File: src/rtl/deser_link_arbiter.sv
// deser_link_arbiter
// Round-robin scheduler sharing one serial link into a byte deserializer
// between NUM_REQ byte requesters. Each transfer shifts the granted byte out
// MSB-first as 8 strobed bits, waits for the deserializer's ready, acks it,
// reports the received byte and signals done (or err on timeout).
// Optional feature macro: LOOPBACK_CHECK_EN adds a 'mismatch' output and
// compares the returned byte against the byte that was sent.

module deser_link_arbiter #(
    parameter int NUM_REQ     = 4,
    parameter int ACK_TIMEOUT = 64
) (
    input  logic                       clk_100KHz,
    input  logic                       reset,
    input  logic [NUM_REQ-1:0]         req,
    input  logic [NUM_REQ*8-1:0]       req_data,
    output logic [NUM_REQ-1:0]         done,
    output logic [NUM_REQ-1:0]         err,
    output logic                       busy,
    output logic                       ser_data_out,
    output logic                       ser_write_out,
    input  logic                       deser_ready_in,
    input  logic [7:0]                 deser_data_in,
    output logic                       deser_ack_out,
    output logic [7:0]                 rx_byte,
    output logic                       rx_valid,
    output logic [$clog2(NUM_REQ)-1:0] rx_src
`ifdef LOOPBACK_CHECK_EN
    ,
    output logic                       mismatch
`endif
);

    localparam int IDX_W  = $clog2(NUM_REQ);
    localparam int TCNT_W = $clog2(ACK_TIMEOUT + 1);
    localparam logic [TCNT_W-1:0] TCNT_LAST = TCNT_W'(ACK_TIMEOUT - 1);
    localparam logic [IDX_W-1:0]  IDX_LAST  = IDX_W'(NUM_REQ - 1);

    typedef enum logic [1:0] {
        IDLE     = 2'd0,
        SHIFT    = 2'd1,
        WAIT_RDY = 2'd2,
        ACK      = 2'd3
    } state_t;

    state_t             state;
    logic [IDX_W-1:0]   grant;
    logic [IDX_W-1:0]   last_grant;
    logic [7:0]         shreg;
    logic [2:0]         bit_cnt;
    logic [TCNT_W-1:0]  tcnt;
    logic [IDX_W-1:0]   rr_winner;
    logic               rr_hit;
    logic [7:0]         req_bytes [NUM_REQ];

`ifdef LOOPBACK_CHECK_EN
    logic [7:0]         sent_byte;
    logic               mm_flag;
`endif

    genvar g;
    generate
        for (g = 0; g < NUM_REQ; g++) begin : g_bytes
            assign req_bytes[g] = req_data[8*g +: 8];
        end
    endgenerate

    // Index 'offs' positions after 'base', wrapping modulo NUM_REQ.
    function automatic logic [IDX_W-1:0] wrap_idx(input int base, input int offs);
        int s;
        s = base + offs;
        if (s >= NUM_REQ) begin
            s = s - NUM_REQ;
        end
        return IDX_W'(s);
    endfunction

    // Round-robin search: first active request after the last grant wins.
    always_comb begin
        rr_hit    = 1'b0;
        rr_winner = '0;
        for (int k = 1; k <= NUM_REQ; k++) begin
            if (!rr_hit && req[wrap_idx(int'(last_grant), k)]) begin
                rr_hit    = 1'b1;
                rr_winner = wrap_idx(int'(last_grant), k);
            end
        end
    end

    // Transfer FSM; every output is registered here and pulses default low.
    always_ff @(posedge clk_100KHz or posedge reset) begin
        if (reset) begin
            state         <= IDLE;
            grant         <= '0;
            last_grant    <= IDX_LAST;
            shreg         <= '0;
            bit_cnt       <= '0;
            tcnt          <= '0;
            done          <= '0;
            err           <= '0;
            busy          <= 1'b0;
            ser_data_out  <= 1'b0;
            ser_write_out <= 1'b0;
            deser_ack_out <= 1'b0;
            rx_byte       <= '0;
            rx_valid      <= 1'b0;
            rx_src        <= '0;
`ifdef LOOPBACK_CHECK_EN
            sent_byte     <= '0;
            mm_flag       <= 1'b0;
            mismatch      <= 1'b0;
`endif
        end else begin
            done          <= '0;
            err           <= '0;
            rx_valid      <= 1'b0;
            ser_write_out <= 1'b0;
            ser_data_out  <= 1'b0;
`ifdef LOOPBACK_CHECK_EN
            mismatch      <= 1'b0;
`endif
            case (state)
                IDLE: begin
                    if (rr_hit) begin
                        shreg      <= req_bytes[rr_winner];
                        grant      <= rr_winner;
                        last_grant <= rr_winner;
                        bit_cnt    <= '0;
                        busy       <= 1'b1;
                        state      <= SHIFT;
`ifdef LOOPBACK_CHECK_EN
                        sent_byte  <= req_bytes[rr_winner];
                        mm_flag    <= 1'b0;
`endif
                    end
                end

                SHIFT: begin
                    ser_write_out <= 1'b1;
                    ser_data_out  <= shreg[7];
                    shreg         <= {shreg[6:0], 1'b0};
                    bit_cnt       <= bit_cnt + 3'd1;
                    if (bit_cnt == 3'd7) begin
                        tcnt  <= '0;
                        state <= WAIT_RDY;
                    end
                end

                WAIT_RDY: begin
                    if (deser_ready_in) begin
                        rx_byte       <= deser_data_in;
                        rx_src        <= grant;
                        rx_valid      <= 1'b1;
                        deser_ack_out <= 1'b1;
                        tcnt          <= '0;
                        state         <= ACK;
`ifdef LOOPBACK_CHECK_EN
                        if (deser_data_in != sent_byte) begin
                            mismatch <= 1'b1;
                            mm_flag  <= 1'b1;
                        end
`endif
                    end else if (tcnt == TCNT_LAST) begin
                        err[grant] <= 1'b1;
                        busy       <= 1'b0;
                        state      <= IDLE;
                    end else begin
                        tcnt <= tcnt + 1'b1;
                    end
                end

                ACK: begin
                    if (!deser_ready_in) begin
                        deser_ack_out <= 1'b0;
                        busy          <= 1'b0;
                        state         <= IDLE;
`ifdef LOOPBACK_CHECK_EN
                        if (mm_flag) begin
                            err[grant] <= 1'b1;
                        end else begin
                            done[grant] <= 1'b1;
                        end
`else
                        done[grant] <= 1'b1;
`endif
                    end else if (tcnt == TCNT_LAST) begin
                        deser_ack_out <= 1'b0;
                        err[grant]    <= 1'b1;
                        busy          <= 1'b0;
                        state         <= IDLE;
                    end else begin
                        tcnt <= tcnt + 1'b1;
                    end
                end

                default: begin
                    busy  <= 1'b0;
                    state <= IDLE;
                end
            endcase
        end
    end

endmodule

File: config.mk
export PLATFORM = ihp-sg13g2
export DESIGN_NAME = deser_link_arbiter
export DESIGN_NICKNAME = d
export VERILOG_FILES = /design/src/rtl/deser_link_arbiter.sv
export SDC_FILE = /design/constraint.sdc
export NUM_CORES = 1
export LEC_CHECK = 0
export BUFFER_PORTS_ARGS = -buffer_cell sg13g2_buf_2
export CELL_PAD_IN_SITES_DETAIL_PLACEMENT = 0
export CELL_PAD_IN_SITES_GLOBAL_PLACEMENT = 2
export CORE_MARGIN = 20
export CORE_UTILIZATION = 35
export DETAILED_ROUTE_END_ITERATION = 8
export PLACE_DENSITY_LB_ADDON = 0.1
export SLEW_MARGIN = 25
export SYNTH_ARGS = -nofsm -noshare
export SYNTH_HDL_FRONTEND = slang
export SYNTH_SLANG_ARGS = --single-unit
export TNS_END_PERCENT = 20
File: constraint.sdc
create_clock -name clk_100KHz -period 1.45 [get_ports clk_100KHz]
set_input_delay 0 -clock clk_100KHz [delete_from_list [all_inputs] [get_ports clk_100KHz]]
set_output_delay 0 -clock clk_100KHz [all_outputs]
set_load 0.01 [all_outputs]
# Yosys cells after proc, flatten, opt, wreduce, memory -nomap -nowiden
# Index checks and enable logic that the tools add are counted.
[word_totals]
register_bits = 47
latchBits = 0
ram_bits = 0
rom_bits = 0
in_bits = 47
out_inout_bits = 23
word_cells = 126
mem_count = 0
[op_classes]
add_sub_neg = 10
n_mul = 0
div_mod_pow = 0
magnitude_cmp = 11
n_eq_ne = 11
shift = 0
n_mux = 59
bitwise = 1
n_reduce_logical = 19
[op_table]
columns = ["cell", "count"]
rows = [
  ["$mux W7", 4],
  ["$mux W2", 13],
  ["$mux W8", 3],
  ["$pmux W7 S3", 1],
  ["$mux W1", 20],
  ["$mux W4", 5],
  ["$bmux W8 S2", 1],
  ["$pmux W8 S2", 1],
  ["$lt A2 B3 Y1 const B", 5],
  ["$ge A3 B3 Y1 const B", 4],
  ["$ne A2 B2 Y1 const B", 5],
  ["$reduce_and A3 Y1", 3],
  ["$bmux W1 S2", 4],
  ["$pmux W2 S4", 1],
  ["$pmux W4 S2", 1],
  ["$reduce_and A2 Y1", 4],
  ["$sub A2 B1 Y2 const B", 4],
  ["$add A7 B1 Y7 const B", 1],
  ["$eq A7 B6 Y1 const B", 1],
  ["$add A2 B2 Y3 const B", 2],
  ["$pmux W3 S2", 1],
  ["$reduce_bool A3 Y1", 2],
  ["$add A2 B3 Y4 const B", 1],
  ["$eq A2 B2 Y1 const B", 2],
  ["16 further kinds", 22],
]

# Longest topological paths before layout
# Gate-level depths: netlist (run 1).
[depth]
ltp_word = 21
depth_mapped = 8
ltp_nobuf = 6

# Worst setup path after synthesis (run 1)
# Ideal clock, no wire load.
[synth_timing]
path_kind = "flip-flop to flip-flop"
startpoint = "register last_grant[1]"
endpoint = "register shreg[0]"
setup_time_ns = 0.122
arrival_time_ns = 1.087
required_ns = 1.328
path_slack_ns = 0.241
stages_incl_launch_ff = 9
n_path_buf = 2
period_less_slack_ns = 1.209
cell_sequence = "dfrbpq_1 > nand2b_2 > a21o_1 > a221oi_1 > buf_4 > buf_16 > mux2_1 > a22oi_1 > nand2_1"
[synth_between]
elab_chain_cells = 21
elab_cells_between_ends = 46
classes_between = "add/sub (8); order compare (4); eq/ne (1); mux (25); bitwise (1); reduce/logical (7)"
[synth_rtl]
columns = ["element", "line_no", "text"]
rows = [
  ["start, declared", "48", "logic [IDX_W-1:0] last_grant;"],
  ["start signal, assigned", "127", "last_grant <= rr_winner;"],
  ["$add A2 B1 Y3", "71", "s = base + offs;"],
  ["$ge A3 B3 Y1 or $sub A2 B1 Y2 (tied branches)", "72, 73", ""],
  ["$mux W2", "72", "if (s >= NUM_REQ) begin"],
  ["$bmux W1 S2", "83", "if (!rr_hit && req[wrap_idx(int'(last_grant), k)]) begin"],
  ["$mux W1 (implied by the code)", "83", ""],
  ["$mux W1", "83", ""],
  ["$logic_not A1 Y1", "83", ""],
  ["$logic_and A1 B1 Y1", "83", ""],
  ["[4 not listed]", "n/a", ""],
  ["$logic_not A1 Y1", "83", ""],
  ["$logic_and A1 B1 Y1", "83", ""],
  ["$mux W2", "83", ""],
  ["$not A2 Y3 (implied by the code)", "125", "shreg <= req_bytes[rr_winner];"],
  ["$bmux W8 S2", "125", ""],
  ["$mux W8 (implied by the code) (2 in series)", "125", ""],
  ["$mux W8", "124", "if (rr_hit) begin"],
  ["$pmux W8 S2", "122", "case (state)"],
  ["end signal, assigned", "125", ""],
  ["end signal, assigned", "141", "shreg <= {shreg[6:0], 1'b0};"],
  ["end, declared", "49", "logic [7:0] shreg;"],
]
# Parallel ways exist; a longest one is shown, timed or not. The select of a mux whose other input is x is not followed.
# A chain may end at the register's enable or synchronous reset.

# Worst setup path after layout (run 1)
[layout_timing]
startpoint = "register last_grant[1]"
endpoint = "register shreg[6]"
# Same word-level chain as after synthesis.

==> flow_metrics.py, run 1 <==
metrics = {
    "run_status": {
        "status": "finished clean",
    },
    "worst_setup_path": {
        "worstPathRequired_ns": 1.56,
        "worst-path-buf-inv": 2,
        "cp.arrival_ns": 1.45,
        "path_cells": "nand2b_2 -> a21o_1 -> a221oi_1 -> buf_8 -> buf_4 -> mux2_2 -> nand2_1 -> nand3_1",
        "critPathMaxFanout": 8,
        "cp_slowest_cell": "dfrbpq_1",
        "crit_family": "compound AO/OA/AOI/OAI gates",
        "cp-start-kind": "flip-flop",
        "worst_path_largest_cell_delay_ns": 0.21,
        "crit_path_end_kind": "flip-flop",
        "path_class": "flip-flop to flip-flop",
    },
    "routing": {
        "vias": 1880,
        "drtPass1Iterations": 5,
        "antenna_left": 0,
        "metal2_length_um": 4181,
        "routed.top_layer": "Metal5",
        "metal4_wirelength_um": 107,
        "wl_per_cell_um": 24.41,
        "finalWirelength_um": 8007,
        "drt_iter0_markers": 55,
        "route.detailed.drc": 0,
        "via_per_inst": 5.732,
        "wl_metal3_um": 3700,
    },
    "cts": {
        "root_buffer": "buf_4",
        "clk_pin_slew_ns": 0.05,
        "cts_tree": "done",
        "numCtsBuffers": 9,
        "cts_sinks": 47,
        "clock_latency_ns": 0.23,
        "h-tree-depth": 3,
        "post_cts_resized": 0,
        "cts_buffer_depth": 2,
    },
    "cells_and_area": {
        "multi_input_area_um2": 1702,
        "antenna_cells": 0,
        "nets": 376,
        "drive_gt1_share_pct": 29.88,
        "n_fill_cell": 718,
        "seqCellArea_um2": 2302,
        "syn2layout_area_growth_pct": 22.77,
        "final_cell_mix": "buf_2 (73), dfrbpq_1 (47), nand2_1 (28)",
        "mostFrequentLayoutCell": "buf_2",
    },
    "logic_synthesis": {
        "yosys.area.top_type_share_pct": 54.52,
        "synthTopCellsByArea": "dfrbpq_1 (55%), mux2_1 (9.0%), nand2_1 (4.8%), mux2_2 (3.8%), o21ai_1 (3.4%)",
        "seq_area_frac_synth_pct": 54.52,
        "ys_seq_elements": 47,
        "syn_area_per_cell_um2": 18.61,
        "synth_fp_nets": 274,
        "yosysTopAreaCell": "dfrbpq_1",
        "synthCells": 227,
        "synth_area_um2": 4224,
        "yosys_warnings": 1,
        "synth_cell_types": 32,
    },
    "min_path": {
        "hold_class": "input port to flip-flop",
    },
    "power_and_ir_drop": {
        "p_int_w": 0.003116,
        "pwr-share-seq_pct": 62.0,
        "pwr-share-comb_pct": 25.6,
        "powerDensity_nw_per_um2": 774.6,
        "power.total_w": 0.004017,
        "power_switching_w": 0.0009002,
        "p_leak_nw": 425.6,
        "clockPowerShare_pct": 12.5,
        "switching_share_pct": 22.41,
        "vdd_ir_drop_max_uv": 5946,
    },
    "floorplan": {
        "die_h_um": 149.9,
        "num_io_pins": 70,
        "start_util_pct": 36.47,
        "rows": 28,
        "fp.coreArea_um2": 11580,
        "taps": 0,
        "die-width_um": 149.9,
        "die_area_um2": 22460,
    },
    "timing": {
        "slew_viol_final": 0,
        "period_needed_ns": 1.347,
        "setup_viol": 0,
        "finalCritPeriodShare_pct": 92.91,
        "rsz0062_at_grt": "no",
        "setup-tns-final_ns": 0,
        "worst_pin_slew_ns": 0.2320,
        "slew_headroom_pct": 90.75,
        "clock.fmax_mhz": 742.3,
        "finClkSkew_ns": 0.007354,
        "drv_fanout": 0,
        "hold_violations": 0,
    },
    "grt": {
        "antenna_found_initial": 0,
        "grt_pass1_vias": 2060,
        "grt_max_degree": 9,
        "grt_remaining_overflow": 0,
        "grt_usage_pct": 5.235,
        "grt_pass1_wl_um": 13000,
    },
    "placement": {
        "dp_hpwl_um": 6353,
        "place.gp.congestion": 0.5454,
        "numPortBuffers": 69,
    },
    "job": {
        "maxCapViolCount": 0,
    },
}
-- synthesized netlist by cell type --
cell	n
nand3b_1	1
nor2b_1	5
and2_1	5
nor2_2	2
nand2_1	28
buf_2	2
mux2_2	8
nand2b_1	3
nor2_1	19
nand2b_2	1
or2_1	1
xnor2_1	1
nand3_1	8
a221oi_1	2
buf_4	3
and3_1	2
buf_16	1
inv_1	15
a22oi_1	10
buf_1	1
and2_2	1
mux2_1	21
nor3_1	2
a21o_1	3
o21ai_1	16
buf_8	1
nor4_1	1
nand4_1	2
dfrbpq_1	47
a21oi_1	13
nor3_2	1
xor2_1	1
-- repair_timing --
action                                  in CTS  in global routing
endpoints found under the setup margin       0                  1
hold endpoints to repair                     8                  0
setup buffers                                0                  0
hold buffers                                 8                  0
-- final cells by class --
| class | count | area share [%] |
|---|---|---|
| clock inverter | 1 | 0.1050 |
| sequential | 47 | 44.40 |
| multi-input combinational | 157 | 32.82 |
| timing repair buffer | 99 | 18.58 |
| inverter | 15 | 1.575 |
| clock buffer | 9 | 2.519 |
-- sequential cells by signal, indices dropped and copies added (netlist names) --
name,flops
done,4
busy,1
rx_valid,1
deser_ack_out,1
last_grant,2
ser_data_out,1
bit_cnt,3
tcnt,7
grant,2
state,2
err,4
rx_byte,8
ser_write_out,1
rx_src,2
shreg,8
-- tightest hold or removal path, cell delays in order --
cell and delay, ns:
buf_2 0.09, a21oi_1 0.09, o21ai_1 0.06
-- through the flow --
step / cell area, um^2 / utilization, % / setup slack, ns / hold slack (ns) / cells
after global placement: 4919 / 42.47 / 0.1263 / 0.1894 / 310
after floorplan: 4224 / - / 0.2413 / 0.1292 / 227
final: 5186 / 44.77 / 0.1028 / 0.03815 / 328
after detailed placement: 4919 / 42.47 / 0.1030 / 0.1896 / 310
after global routing: 5186 / 44.77 / 0.01034 / 0.03668 / 328
after CTS: 5186 / 44.77 / 0.09392 / 0.02763 / 328
-- power by group through the flow --
stage	Clock, W	Sequential (W)	Combinational, W
after floorplan	0	0.00251	0.000704
after global placement	0	0.00251	0.00103
after detailed placement	0	0.00252	0.00103
after CTS	0.000525	0.00249	0.00105
after global routing	0.000575	0.00252	0.00115
final	0.000501	0.00249	0.00103
-- cells by family (layout without fill, tap and decap cells) --
kind of cell              count (synthesis)  count (layout)  synth area share [%]
AOI/OAI and AO/OA                        44              44                 10.39
xor gates and xnor gates                  2               2                0.6873
buffers and inverters                    23             124                 5.198
DFF                                      47              47                 54.52
muxes                                    29              29                 12.80
and+or+nand+nor                          82              82                 16.41
-- worst paths after layout --
path | depth (start not counted) | from | end | slack (ns)
setup / recovery | 8 | last_grant[1] | shreg[6] | 0.10
hold reg to reg | 1 | shreg[7] | ser_data_out | 0.27
hold / removal | 3 | deser_ready_in | deser_ack_out | 0.04
setup reg to reg | 8 | last_grant[1] | shreg[6] | 0.10
min in group asynchronous | 2 | reset | ser_data_out | 0.09
max in group asynchronous | 4 | reset | done[0] | 0.95
-- per-layer routing --
layer	vias to the layer above	global-route usage (%)
Metal5	-	0
Metal1	1018	-
Metal3	17	8.619
Metal2	843	12.80
Metal4	2	0
No activity file was read; power rests on OpenSTA's default activity.
==> run 2, diff against run 1 <==
Settings changed: CORE_MARGIN 20 to not set.
==> run 2 against run 1 <==
Against the previous run:
- combinational power about the same
- non-clock buffer count increased by 6
- first-iteration DRC count increased by 9.1%
- sequential cell count unchanged
- die area decreased by 6.6%
- sequential share of layout area decreased by 0.15 points
- via count increased by 0.37%
- clock power about the same
- register-to-register slack improved by 0.02 ns
- critical path type unchanged
- largest power group unchanged
==> flow_metrics.py, run 2 (synthesis gave the netlist of run 1 again) <==
metrics = {
    "timing": {
        "slew_headroom_pct": 86.60,
        "timing.hold.ws_ns": 0.03160,
        "worst_pin_slew_ns": 0.3360,
        "setup-tns-final_ns": 0,
        "finClkSkew_ns": 0.006077,
        "clock.fmax_mhz": 756.2,
        "drv_fanout": 0,
        "setup_viol": 0,
        "hold_violations": 0,
        "rsz0062_at_grt": "no",
        "period_needed_ns": 1.322,
        "finalCritPeriodShare_pct": 91.20,
        "slew_viol_final": 0,
    },
    "floorplan": {
        "fp.coreArea_um2": 11580,
        "num_io_pins": 70,
        "rows": 28,
        "start_util_pct": 36.47,
        "die-width_um": 144.9,
        "taps": 0,
        "die_area_um2": 20980,
        "die_h_um": 144.9,
    },
    "routing": {
        "via_per_inst": 5.650,
        "wl_per_cell_um": 23.35,
        "metal2_length_um": 4078,
        "finalWirelength_um": 7800,
        "antenna_left": 0,
        "wl_metal3_um": 3629,
        "drtPass1Iterations": 4,
        "drt_iter0_markers": 60,
        "route.detailed.drc": 0,
        "metal4_wirelength_um": 92,
        "routed.top_layer": "Metal4",
        "vias": 1887,
    },
    "worst_setup_path": {
        "worst-path-buf-inv": 2,
        "path_class": "flip-flop to flip-flop",
        "critPathMostFrequentCell": "buf_4",
        "cp-start-kind": "flip-flop",
        "critPathMaxFanout": 8,
        "crit_family": "compound AO/OA/AOI/OAI gates",
        "crit_path_end_kind": "flip-flop",
        "r2r_slack_ns": 0.13,
        "worstPathRequired_ns": 1.55,
        "cp.arrival_ns": 1.42,
        "path_cells": "nand2b_2 -> a21o_1 -> a221oi_1 -> buf_4 -> buf_4 -> mux2_2 -> nand2_1 -> nand3_1",
        "cp_slowest_cell": "dfrbpq_1",
        "worst_path_largest_cell_delay_ns": 0.21,
    },
    "cts": {
        "root_buffer": "buf_4",
        "clock_latency_ns": 0.23,
        "cts_buffer_depth": 2,
        "cts_tree": "done",
        "clk_pin_slew_ns": 0.05,
        "numCtsBuffers": 9,
        "cts_sinks": 47,
        "h-tree-depth": 3,
    },
    "cells_and_area": {
        "drive_gt1_share_pct": 29.04,
        "syn2layout_area_growth_pct": 23.20,
        "antenna_cells": 0,
        "mostFrequentLayoutCell": "buf_2",
        "reg.largest.list": "rx_byte x8, shreg x8, tcnt x7",
        "final_cell_mix": "buf_2 (73), dfrbpq_1 (47), nand2_1 (28)",
        "nets": 382,
    },
    "grt": {
        "grt_remaining_overflow": 0,
        "antenna_found_initial": 0,
        "grt_usage_pct": 5.233,
        "grt_pass1_wl_um": 12490,
        "grt_pass1_vias": 2036,
        "grt_max_degree": 9,
    },
    "placement": {
        "dp_hpwl_um": 6226,
        "numPortBuffers": 69,
        "place.gp.congestion": 0.5256,
    },
    "min_path": {
        "hold_class": "input port to flip-flop",
    },
    "power_and_ir_drop": {
        "p_leak_nw": 423.6,
        "vdd_ir_drop_max_uv": 9858,
        "powerDensity_nw_per_um2": 772.6,
    },
    "job": {
        "maxCapViolCount": 0,
    },
    "run_status": {
        "status": "finished clean",
    },
}
==> run 2: changes by cell type in the layout (fill, tap and decap cells not counted) <==
cell   delta
buf_1     +7
buf_4     +1
buf_8     -2
==> run 2: path summary, 6_finish.rpt <==
path | startpoint | to | depth (start not counted)
worst min register to register | shreg[7] | ser_data_out | 1
worst max-delay path | last_grant[1] | shreg[7] | 8
min in group asynchronous | reset | rx_byte[5] | 2
worst max register to register | last_grant[1] | shreg[7] | 8
worst min-delay path | deser_ready_in | deser_ack_out | 3
max in group asynchronous | reset | shreg[7] | 4
==> run 2: metrics by stage <==
stage                     cells  util [%]  power (W)  worst slack, ns  instance area [um^2]
after global routing        334     44.92   0.004259         0.004575                  5204
final                       334     44.92   0.004020           0.1276                  5204
after detailed placement    311     42.31   0.003534           0.1108                  4901
after global placement      311     42.31   0.003525           0.1407                  4901
after CTS                   329     44.61   0.004052          0.09726                  5167
after floorplan             227         -   0.003213           0.2413                  4224
==> run 2: metal layers <==
| layer | global-route usage [%] | vias up |
|---|---|---|
| Metal3 | 8.784 | 21 |
| Metal1 | - | 1036 |
| Metal4 | 0 | 0 |
| Metal2 | 12.59 | 830 |
| Metal5 | 0 | - |
==> run 2: what timing repair did <==
action                     in CTS  in global routing
gates resized for setup         0                  0
setup endpoints to repair       0                  4
setup buffers                   0                  5
hold buffers                    8                  0
hold endpoints to repair        8                  0
==> run 2: final cells by class <==
| class | instances | area, um^2 |
|---|---|---|
| multi-input cells | 157 | 1702 |
| repair buffers | 105 | 981.6 |
| clock buffers | 9 | 130.6 |
| clock inverters | 1 | 5.443 |
| flip-flops and latches | 47 | 2302 |
| inverters | 15 | 81.65 |
| fillers | 721 | 6379 |
==> run 2: where the power goes <==
group          switching [W]  internal, W
clock               0.000272     0.000230
combinational       0.000449     0.000577
sequential          0.000182      0.00231
total               0.000903      0.00312
==> run 2: worst min-delay path: cells and delay by family <==
kind	cells	cell delay [ns]
compound gates	2	0.14
buf+inv	1	0.09
